[src/rtl/crc_pkg.sv]
// Shared constants for the CRC error-injection controller: default widths,
// mode and FSM encodings, and the LFSR polynomial.
package crc_pkg;

  localparam int N_DEF  = 11;
  localparam int M_DEF  = 5;
  localparam int CW_DEF = N_DEF + M_DEF - 1;

  // Injection modes as presented on cfg_mode
  localparam logic [1:0] MODE_OFF      = 2'd0;
  localparam logic [1:0] MODE_SHOT     = 2'd1;
  localparam logic [1:0] MODE_PERIODIC = 2'd2;
  localparam logic [1:0] MODE_RANDOM   = 2'd3;

  // Controller FSM states
  localparam logic [1:0] ST_OFF       = 2'd0;
  localparam logic [1:0] ST_RUN       = 2'd1;
  localparam logic [1:0] ST_SHOT_WAIT = 2'd2;
  localparam logic [1:0] ST_SHOT_DONE = 2'd3;

  // x^8+x^6+x^5+x^4+1, Fibonacci form: feedback from bits 7,5,4,3
  localparam logic [7:0] LFSR_TAPS     = 8'hB8;
  localparam logic [7:0] LFSR_SEED_DEF = 8'h01;

  // Feedback bit shifted into bit 0 on each advance
  function automatic logic lfsr_fb(input logic [7:0] s);
    return ^(s & LFSR_TAPS);
  endfunction

endpackage

[src/rtl/crc_err_lfsr.sv]
// 8-bit left-shifting Fibonacci LFSR that supplies random flip positions.
// A zero seed would lock the register, so it is replaced by the default.
module crc_err_lfsr
  import crc_pkg::*;
(
  input  logic       clk,
  input  logic       rst_n,
  input  logic       load,
  input  logic [7:0] seed,
  input  logic       advance,
  output logic [7:0] state
);

  // Seed on load, otherwise step once per advance pulse
  always_ff @(posedge clk or negedge rst_n) begin
    if (!rst_n) begin
      state <= LFSR_SEED_DEF;
    end else if (load) begin
      state <= (seed == 8'h00) ? LFSR_SEED_DEF : seed;
    end else if (advance) begin
      state <= {state[6:0], lfsr_fb(state)};
    end
  end

endmodule

[src/rtl/crc_err_inject_ctrl.sv]
// CRC error-injection controller: passes codewords through a one-deep
// output register and, depending on the configured mode, inverts exactly
// one bit of selected codewords while counting the injected errors.
module crc_err_inject_ctrl
  import crc_pkg::*;
#(
  parameter int N     = N_DEF,
  parameter int M     = M_DEF,
  parameter int CNT_W = 16
) (
  input  logic                        clk,
  input  logic                        rst_n,
  input  logic [1:0]                  cfg_mode,
  input  logic [CNT_W-1:0]            cfg_period,
  input  logic [$clog2(N+M-1)-1:0]    cfg_pos,
  input  logic [7:0]                  cfg_seed,
  input  logic                        cfg_load,
  input  logic                        arm,
  input  logic                        in_valid,
  output logic                        in_ready,
  input  logic [N+M-2:0]              in_data,
  output logic                        out_valid,
  input  logic                        out_ready,
  output logic [N+M-2:0]              out_data,
  output logic                        out_err,
  output logic [$clog2(N+M-1)-1:0]    out_err_pos,
  output logic [CNT_W-1:0]            err_count
);

  localparam int CW    = N + M - 1;
  localparam int POS_W = $clog2(CW);

  logic [1:0]       state;
  logic [CNT_W-1:0] period_cfg;   // never zero once loaded
  logic [POS_W-1:0] pos_cfg;      // already clamped to CW-1
  logic             random_mode;
  logic [CNT_W-1:0] period_cnt;
  logic [7:0]       lfsr_state;

  logic             accept;
  logic             period_hit;
  logic             corrupt;
  logic [POS_W-1:0] flip_pos;
  logic [POS_W-1:0] lfsr_low;
  logic [POS_W-1:0] rand_pos;
  logic [POS_W-1:0] pos_clamped;
  logic [CW-1:0]    flip_mask;

  assign in_ready = (!out_valid || out_ready) && !cfg_load;
  assign accept   = in_valid && in_ready;

  assign period_hit  = (period_cnt == (period_cfg - CNT_W'(1)));
  assign lfsr_low    = lfsr_state[POS_W-1:0];
  assign rand_pos    = (int'(lfsr_low) >= CW) ? POS_W'(int'(lfsr_low) - CW) : lfsr_low;
  assign pos_clamped = (int'(cfg_pos) >= CW) ? POS_W'(CW - 1) : cfg_pos;
  assign flip_mask   = CW'(1) << flip_pos;

  // Decide whether the codeword presented now is corrupted, and where
  always_comb begin
    corrupt  = 1'b0;
    flip_pos = '0;
    case (state)
      ST_SHOT_WAIT: begin
        corrupt  = 1'b1;
        flip_pos = pos_cfg;
      end
      ST_RUN: begin
        corrupt  = period_hit;
        flip_pos = random_mode ? rand_pos : pos_cfg;
      end
      default: begin
        corrupt  = 1'b0;
        flip_pos = '0;
      end
    endcase
  end

  // Configuration latch, FSM, period counter and saturating error counter
  always_ff @(posedge clk or negedge rst_n) begin
    if (!rst_n) begin
      state       <= ST_OFF;
      period_cfg  <= CNT_W'(1);
      pos_cfg     <= '0;
      random_mode <= 1'b0;
      period_cnt  <= '0;
      err_count   <= '0;
    end else if (cfg_load) begin
      // cfg_load overrides arm; no codeword is accepted in this cycle
      period_cfg  <= (cfg_period == '0) ? CNT_W'(1) : cfg_period;
      pos_cfg     <= pos_clamped;
      random_mode <= (cfg_mode == MODE_RANDOM);
      period_cnt  <= '0;
      err_count   <= '0;
      case (cfg_mode)
        MODE_OFF:  state <= ST_OFF;
        MODE_SHOT: state <= ST_SHOT_WAIT;
        default:   state <= ST_RUN;
      endcase
    end else begin
      if (accept && state == ST_RUN) begin
        period_cnt <= period_hit ? '0 : period_cnt + CNT_W'(1);
      end
      if (accept && state == ST_SHOT_WAIT) begin
        state <= ST_SHOT_DONE;
      end else if (arm && state == ST_SHOT_DONE) begin
        state <= ST_SHOT_WAIT;
      end
      if (accept && corrupt && err_count != '1) begin
        err_count <= err_count + CNT_W'(1);
      end
    end
  end

  // Output register: loads on accept, drains when downstream takes it
  always_ff @(posedge clk or negedge rst_n) begin
    if (!rst_n) begin
      out_valid   <= 1'b0;
      out_data    <= '0;
      out_err     <= 1'b0;
      out_err_pos <= '0;
    end else if (accept) begin
      out_valid   <= 1'b1;
      out_data    <= corrupt ? (in_data ^ flip_mask) : in_data;
      out_err     <= corrupt;
      out_err_pos <= corrupt ? flip_pos : '0;
    end else if (out_ready) begin
      out_valid   <= 1'b0;
    end
  end

  crc_err_lfsr u_lfsr (
    .clk     (clk),
    .rst_n   (rst_n),
    .load    (cfg_load),
    .seed    (cfg_seed),
    .advance (accept && state == ST_RUN),
    .state   (lfsr_state)
  );

endmodule
[config.mk]
export PLATFORM = ihp-sg13g2
export DESIGN_NAME = crc_err_inject_ctrl
export DESIGN_NICKNAME = d
export VERILOG_FILES = /design/src/rtl/crc_pkg.sv /design/src/rtl/crc_err_lfsr.sv /design/src/rtl/crc_err_inject_ctrl.sv
export SDC_FILE = /design/constraint.sdc
export NUM_CORES = 1
export LEC_CHECK = 0
export ABC_AREA = 0
export BUFFER_PORTS_ARGS = -buffer_cell sg13g2_buf_2
export CAP_MARGIN = 20
export CORE_AREA = 25 25 206 191
export CTS_CLUSTER_SIZE = 8
export DETAILED_ROUTE_END_ITERATION = 12
export DIE_AREA = 0 0 231 216
export GPL_TIMING_DRIVEN = 0
export SYNTH_ARGS = -nofsm -noshare
export SYNTH_HDL_FRONTEND = slang
export SYNTH_SLANG_ARGS = --single-unit
[constraint.sdc]
create_clock -name clk -period 1.8 [get_ports clk]
set_clock_uncertainty 0.15 [all_clocks]
set_input_delay 0.09 -clock clk [delete_from_list [all_inputs] [get_ports clk]]
set_output_delay 0.09 -clock clk [all_outputs]
set_load 0.005 [all_outputs]
==> key figures, run 1 <==
Floorplanning
  • Row cnt: 43
  • Core region area: 0.02934 mm^2
  • Horizontal die dimension: 231 um
  • Top Ports: 89
  • Die area: 0.04990 mm^2
  • Tap cell count: 0
  • Vert. Die Dim: 216 um
  • Starting Density: 31.47%

CTS
  • Clock Sink Count: 84
  • Maximum buffer depth of the clock tree: 2
  • TritonCTS Buffers: 17
  • Number of H-tree levels: 4
  • TritonCTS clock tree: built
  • Source-to-sink clock delay at the later pin of the worst-skew pair: 0.30 ns
  • Clk Tree Root Cell: sg13g2_buf_8
  • Clock edge transition at the registers on the reported setup and hold paths: 0.03 ns

Power and ir drop
  • Internal Power: 4482 uW
  • IR Drop Worst-Case VDD: 6119 uV
  • Switching pwr: 1086 uW
  • Net switching share of the total power: 19.50%
  • Leakage power total: 1.129 uW
  • Clk pwr share: 35.6%
  • Share of power burned in registers: 50.0%
  • Combinational power share: 14.4%
  • Power density cells: 425.6 mW/mm^2

Layout
  • Commonest non-fill, non-tap cell in the layout: sg13g2_buf_2
  • Final Net Count: 870
  • Most frequent cells in the layout: sg13g2_buf_2 (95), sg13g2_buf_1 (90), sg13g2_dfrbpq_1 (72)
  • Finished layout cell area: 0.01308 mm^2
  • Area growth syn-to-layout: 41.73%
  • Layout cell share with drive strength beyond 1: 23.28%
  • Antenna diode count: 0
  • Count of placed standard cells in the final layout, fillers left out: 829

Setup path
  • Number of buffer and inverter stages on the critical path: 7
  • Type of the worst setup path: flop to flop
  • Top delay family on crit path: simple AND/OR/NAND/NOR gates
  • Arrival time of the worst setup path: 2.07 ns
  • Crit path depth: 15
  • Critical Path, Cell by Cell: nand2b_1 > buf_4 > nor3_2 > buf_8 > buf_8 > nand4_1 > and4_1 > nor4_2 > a21oi_2 > buf_8 > buf_16 > buf_16 > buf_16 > o21ai_1 > nand4_1
  • Nature of the critical path endpoint: flop
  • Crit path launch: period_cfg[1]
  • Required time at the endpoint of the critical path: 1.81 ns
  • Slowest library cell on the worst path: sg13g2_dfrbpq_2
  • FF-to-FF Start: period_cfg[1]
  • Biggest cell delay along the critical path: 0.19 ns
  • Startpoint kind of the worst setup timing path: flop
  • Depth of the worst register-to-register path: 15
  • Terminus of the critical flop-to-flop path: out_data[11]
  • CP Max Fanout: 8
  • Register-to-register setup slack: -0.26 ns
  • Worst setup path endpoint: out_data[11]

Timing
  • Worst Tran Pin Value: 0.2777 ns
  • Fmax: 486.2 MHz
  • Relative max-transition margin: 88.93%
  • Final Hold Fails: 0
  • Final Setup Violations: 52
  • Number of pins with negative max-slew slack in the final report: 0
  • Unrepaired setup endpoints after global routing: yes
  • Fin crit period: 2.057 ns
  • Post-route worst setup slack: -0.2569 ns
  • Pins over their fanout limit: 1
  • Final Cycle Share: 114.3%

Run status
  • Violated checks: fanout limit, setup timing
  • Run status: complete, but fails checks

Routing
  • Metal4 routed wirelength: 1036 um
  • Number of DRC markers in iteration 0: 250
  • Iteration count of the initial detailed-routing pass: 4
  • DRC errors left: 0
  • Antenna Nets Post-Route: 0
  • Routed wire length: 24500 um
  • Metal2 Routed Length: 13190 um
  • Detail Route Metal3 WL: 10280 um
  • Via Count: 5235
  • Per-cell via count in the routed design: 6.315
  • Wire length per cell: 29.55 um

Global route
  • Vias in the first global route: 5261
  • Residual overflow from global routing: 0
  • Initial antenna violation count: 0
  • Wire length of the first global-routing pass: 36320 um
  • Pin count of the biggest net entering global routing: 17
  • Global-route total usage across every layer: 6.279%

Placement
  • Total of buffers placed on input and output ports: 87
  • Total instance count after detailed placement: 717
  • Detail Placement HPWL: 17980 um
  • Routability-driven placement congestion ratio: 0.4950
  • Total cell area at the placement stage: 0.01044 mm^2
  • Worst slack at placement: -0.8626 ns

Synth
  • Syn avg cell area: 15.81 um^2
  • Synthesized Nets: 635
  • Cell types with the largest area share after synthesis: sg13g2_dfrbpq_1 (45%), sg13g2_mux2_1 (7.7%), sg13g2_o21ai_1 (4.6%)
  • Synthesized netlist cell count: 584
  • Number of distinct library cell variants in the gate-level netlist after synthesis: 31
  • Number of synthesized register bits: 84
  • Cell type with the highest aggregate area in the netlist: sg13g2_dfrbpq_1
  • Post-synthesis instance area: 0.009232 mm^2
  • Area fraction of the dominant cell type after synthesis: 44.58%
  • Count of synthesis-stage warnings from yosys: 1
  • Fraction of the yosys area taken by sequential cells: 44.58%

Flow run
  • Max-capacitance violation count: 0

Hold path
  • Class of the worst hold path: input port to flop
Yosys cell counts:
cell,n
sg13g2_dfrbpq_1,84
sg13g2_o21ai_1,47
sg13g2_nand2_1,41
sg13g2_buf_1,39
sg13g2_mux2_1,39
sg13g2_nand3_1,31
sg13g2_and2_1,30
sg13g2_inv_1,29
sg13g2_nor2_1,27
sg13g2_nor2b_1,27
sg13g2_nand4_1,22
sg13g2_a21oi_1,20
sg13g2_nor3_1,20
sg13g2_nor4_1,16
sg13g2_a22oi_1,15
sg13g2_a221oi_1,12
sg13g2_a21o_1,10
sg13g2_xnor2_1,10
sg13g2_nand3b_1,9
sg13g2_or4_1,9
sg13g2_and4_1,8
sg13g2_buf_2,7
sg13g2_or2_1,7
sg13g2_xor2_1,7
sg13g2_nor4_2,6
sg13g2_nand2b_1,5
sg13g2_and3_1,2
sg13g2_buf_4,2
sg13g2_a21oi_2,1
sg13g2_nor3_2,1
sg13g2_or3_1,1
timing repair:
| action | CTS | global route |
|---|---|---|
| gates resized for setup | 59 | 46 |
| endpoints found under the setup margin | 52 | 60 |
| setup buffers | 23 | 14 |
| pin swaps | 43 | 21 |
| hold buffers | 50 | 0 |
| hold endpoints to repair | 49 | 0 |
tightest hold or removal path, stage by stage:
cell and delay, ns:
sg13g2_buf_1 0.09, sg13g2_buf_1 0.13, sg13g2_nor2b_1 0.05, sg13g2_mux2_1 0.10
registers in the layout (all words and copies together) (netlist names), 2 cells and up:
signal	flops
state	2
period_cnt	16
pos_cfg	4
out_err_pos	4
u_lfsr.state	8
err_count	16
out_data	15
period_cfg	16
stage by stage:
stage / utilization [%] / TNS (ns) / hold WS, ns / total power [uW]
CTS: 43.24 / -8.791 / 0.01956 / 5537
detailed placement: 35.60 / -27.75 / 0.1135 / 3409
global placement: 34.46 / -19.15 / 0.1114 / 3370
finish: 44.60 / -10.14 / 0.03718 / 5568
global route: 44.60 / -14.75 / 0.02900 / 5743
floorplan: - / -1.860 / 0.03701 / 3125
layer usage:
layer | track usage [%] | share of wire (%)
Metal2 | 15.98 | 54
Metal3 | 9.526 | 42
Metal4 | 0.3168 | 4.2
Metal5 | 0 | 0
worst min-delay path by stage:
stage,start,end,slack (ns),cells past startpoint
after floorplan,rst_n,err_count[0],0.04,0
after global placement,cfg_pos[0],pos_cfg[0],0.11,3
after detailed placement,cfg_pos[0],pos_cfg[0],0.11,3
after CTS,cfg_load,err_count[3],0.02,4
after global routing,cfg_load,err_count[2],0.03,4
final,cfg_load,err_count[3],0.04,4
power groups by stage:
stage               combinational, uW  clock [uW]  sequential (uW)
floorplan                         345           0             2780
global placement                  569           0             2800
detailed placement                609           0             2800
CTS                               756        2000             2780
global route                      864        2080             2800
finish                            803        1980             2780
layout make-up:
class                      instances  area [um^2]
sequential                        84         4137
clock buffer                      17        749.3
clock inverter                    12        65.32
fill                            1691        16250
buffer                            45        493.5
multi-input combinational        423         4772
timing repair buffer             219         2709
inverter                          29        157.9
logic make-up (layout without fill, tap and decap cells):
family          Yosys count  count (layout)  share of synthesized area, %
compound gates          105             105                         11.77
mux                      39              39                         7.666
simple gates            262             262                         27.54
xor+xnor                 17              17                         2.673
flops                    84              84                         44.58
buf+inv                  77             322                         5.779
No activity file was read; power rests on OpenSTA's default activity.
==> run 2, diff against run 1 <==
--- a/config.mk
+++ b/config.mk
@@ -12,7 +12,10 @@
 export CTS_CLUSTER_SIZE = 8
 export DETAILED_ROUTE_END_ITERATION = 12
 export DIE_AREA = 0 0 231 216
+export GPL_ROUTABILITY_DRIVEN = 0
 export GPL_TIMING_DRIVEN = 0
+export SETUP_SLACK_MARGIN = 0.5
+export SLEW_MARGIN = 20
 export SYNTH_ARGS = -nofsm -noshare
 export SYNTH_HDL_FRONTEND = slang
 export SYNTH_SLANG_ARGS = --single-unit
==> run 2 against run 1 <==
Net effect: the run still ends with fanout limit, setup timing unresolved; non-clock buffer count is 18 higher; combinational power is 1% higher; largest power group unchanged; first-iteration DRC count is 11% higher; total power is 0.31% higher; highest routed layer is now Metal5.
==> key figures, run 2 (synthesized netlist as in run 1, its figures left out) <==
Routing
  • Wire length per cell: 28.73 um
  • Antenna Nets Post-Route: 0
  • Via Count: 5315
  • Number of DRC markers in iteration 0: 278
  • Iteration count of the initial detailed-routing pass: 5
  • Per-cell via count in the routed design: 6.275
  • DRC errors left: 0
  • Routed wire length: 24340 um

Setup path
  • Top delay family on crit path: buffers and inverters
  • Biggest cell delay along the critical path: 0.20 ns
  • Required time at the endpoint of the critical path: 1.81 ns
  • CP Max Fanout: 6
  • Most frequent cell on the critical path: sg13g2_buf_1
  • Slowest library cell on the worst path: sg13g2_dfrbpq_2
  • Type of the worst setup path: flop to flop
  • Arrival time of the worst setup path: 2.08 ns
  • Depth of the worst register-to-register path: 17
  • Nature of the critical path endpoint: flop
  • Startpoint kind of the worst setup timing path: flop
  • Register-to-register setup slack: -0.26 ns
  • Number of buffer and inverter stages on the critical path: 9
  • Terminus of the critical flop-to-flop path: period_cnt[15]
  • Critical Path, Cell by Cell: or2_1 > buf_2 > nor3_2 > buf_8 > buf_1 > buf_2 > a21o_1 > and4_1 > nor4_2 > buf_2 > buf_8 > a21oi_2 > buf_1 > buf_1 > buf_1 > a21oi_2 > o21ai_1
  • FF-to-FF Start: period_cfg[2]

CTS
  • Maximum buffer depth of the clock tree: 2
  • Number of H-tree levels: 4
  • TritonCTS Buffers: 17
  • Clock edge transition at the registers on the reported setup and hold paths: 0.03 ns
  • Source-to-sink clock delay at the later pin of the worst-skew pair: 0.30 ns
  • TritonCTS clock tree: built
  • Clk Tree Root Cell: sg13g2_buf_8
  • Clock Sink Count: 84

Global route
  • Vias in the first global route: 5307
  • Initial antenna violation count: 0
  • Wire length of the first global-routing pass: 36940 um
  • Residual overflow from global routing: 0
  • Global-route total usage across every layer: 6.345%
  • Pin count of the biggest net entering global routing: 17

Layout
  • Filler cell count: 1710
  • Most frequent cells in the layout: sg13g2_buf_1 (106), sg13g2_buf_2 (101), sg13g2_dfrbpq_1 (72)
  • Layout cell share with drive strength beyond 1: 22.55%
  • Commonest non-fill, non-tap cell in the layout: sg13g2_buf_1
  • Regs by FF count: err_count x16, period_cfg x16, period_cnt x16
  • Final standard cell utilization of the core: 44.74%
  • Count of placed standard cells in the final layout, fillers left out: 847
  • Area growth syn-to-layout: 42.16%
  • Finished layout cell area: 0.01312 mm^2
  • Antenna diode count: 0
  • Final Net Count: 888

Run status
  • Violated checks: fanout limit, setup timing
  • Run status: complete, but fails checks

Hold path
  • Hold depth: 4
  • Hold wc startpoint: cfg_load
  • Class of the worst hold path: input port to flop
  • End point of the most critical hold path: err_count[5]

Timing
  • Final Setup Violations: 52
  • Worst Tran Pin Value: 0.2809 ns
  • Final Hold Fails: 0
  • Fin crit period: 2.064 ns
  • Post-route worst setup slack: -0.2645 ns
  • Pins over their fanout limit: 1
  • Setup Total Neg Slack: -11.33 ns
  • Number of pins with negative max-slew slack in the final report: 0
  • Final Cycle Share: 114.7%
  • Relative max-transition margin: 88.80%
  • Fmax: 484.4 MHz
  • Unrepaired setup endpoints after global routing: yes

Floorplanning
  • Tap cell count: 0
  • Horizontal die dimension: 231 um
  • Core region area: 0.02934 mm^2
  • Row cnt: 43
  • Die area: 0.04990 mm^2
  • Starting Density: 31.47%
  • Vert. Die Dim: 216 um
  • Top Ports: 89

Placement
  • Total of buffers placed on input and output ports: 87
  • Total cell area at the placement stage: 0.01044 mm^2
  • Worst slack at placement: -0.8764 ns
  • Total instance count after detailed placement: 716
  • Detail Placement HPWL: 17560 um

Flow run
  • Max-capacitance violation count: 0

Power and ir drop
  • Power density cells: 425.6 mW/mm^2
  • Leakage power total: 1.121 uW
  • IR Drop Worst-Case VDD: 13640 uV
-- run 2: cell types whose count changed in the layout (fill, tap and decap cells not counted), moves of 2 or more --
cell / before / now
sg13g2_nor2b_1: 25 / 27
sg13g2_nor2b_2: 2 / 0
sg13g2_buf_1: 90 / 106
sg13g2_buf_2: 95 / 101
sg13g2_nor3_2: 14 / 11
sg13g2_dlygate4sd3_1: 50 / 47
sg13g2_nor3_1: 7 / 10
-- run 2: layer usage --
metal / up-vias / share of wire, % / wire length, um / GRT usage [%]
Metal2: 2486 / 53 / 12860 / 16.06
Metal5: - / 0.045 / 11 / 0
Metal3: 159 / 44 / 10620 / 9.945
Metal1: 2668 / - / - / -
Metal4: 2 / 3.5 / 855 / 0
-- run 2: final cells by class --
cell class                      count  area (um^2)  share of cell area [%]
Buffer                             48        551.6                   4.203
Sequential cell                    84         4137                   31.52
Clock inverter                     12        65.32                  0.4977
Timing Repair Buffer              234         2727                   20.78
Multi-Input combinational cell    423         4736                   36.08
Clock buffer                       17        749.3                   5.710
Inverter                           29        157.9                   1.203
-- run 2: worst register-to-register path, stage by stage, from the launching register on --
cell and delay (ns):
sg13g2_dfrbpq_2 0.20, sg13g2_or2_1 0.11, sg13g2_buf_2 0.10, sg13g2_nor3_2 0.10, sg13g2_buf_8 0.11, sg13g2_buf_1 0.08, sg13g2_buf_2 0.08, sg13g2_a21o_1 0.09
sg13g2_and4_1 0.17, sg13g2_nor4_2 0.04, sg13g2_buf_2 0.11, sg13g2_buf_8 0.09, sg13g2_a21oi_2 0.10, sg13g2_buf_1 0.10, sg13g2_buf_1 0.07, sg13g2_buf_1 0.07
sg13g2_a21oi_2 0.06, sg13g2_o21ai_1 0.10
-- run 2: how the worst max path moves through the flow --
stage                           endpoint  depth (start not counted)           start
after floorplan             out_data[11]                         11   period_cfg[1]
after global placement      out_data[11]                         11   period_cfg[1]
after detailed placement    out_data[11]                         13   period_cfg[1]
after CTS                   err_count[4]                         12  period_cfg[10]
after global routing       period_cnt[4]                         17   period_cfg[2]
final                     period_cnt[15]                         17   period_cfg[2]
-- run 2: report_power, final --
part           internal (uW)  total, uW  switching, uW
Combinational            430        815            385
Clock                   1350       1980            634
Sequential              2710       2790           75.1
Total                   4490       5590           1090
-- run 2: stage by stage --
| step | power [uW] | hold WS, ns |
|---|---|---|
| after detailed placement | 3406 | 0.1219 |
| after CTS | 5556 | 0.03678 |
| final | 5585 | 0.05472 |
| after global routing | 5770 | 0.04048 |
| after global placement | 3372 | 0.1169 |
| after floorplan | 3125 | 0.03701 |
-- run 2: timing repair --
item / CTS / global route
hold buffers: 47 / 0
setup endpoints to repair: 61 / 62
hold endpoints to repair: 47 / 0
pin swaps: 31 / 18
resized for setup: 63 / 36
setup buffers: 42 / 13
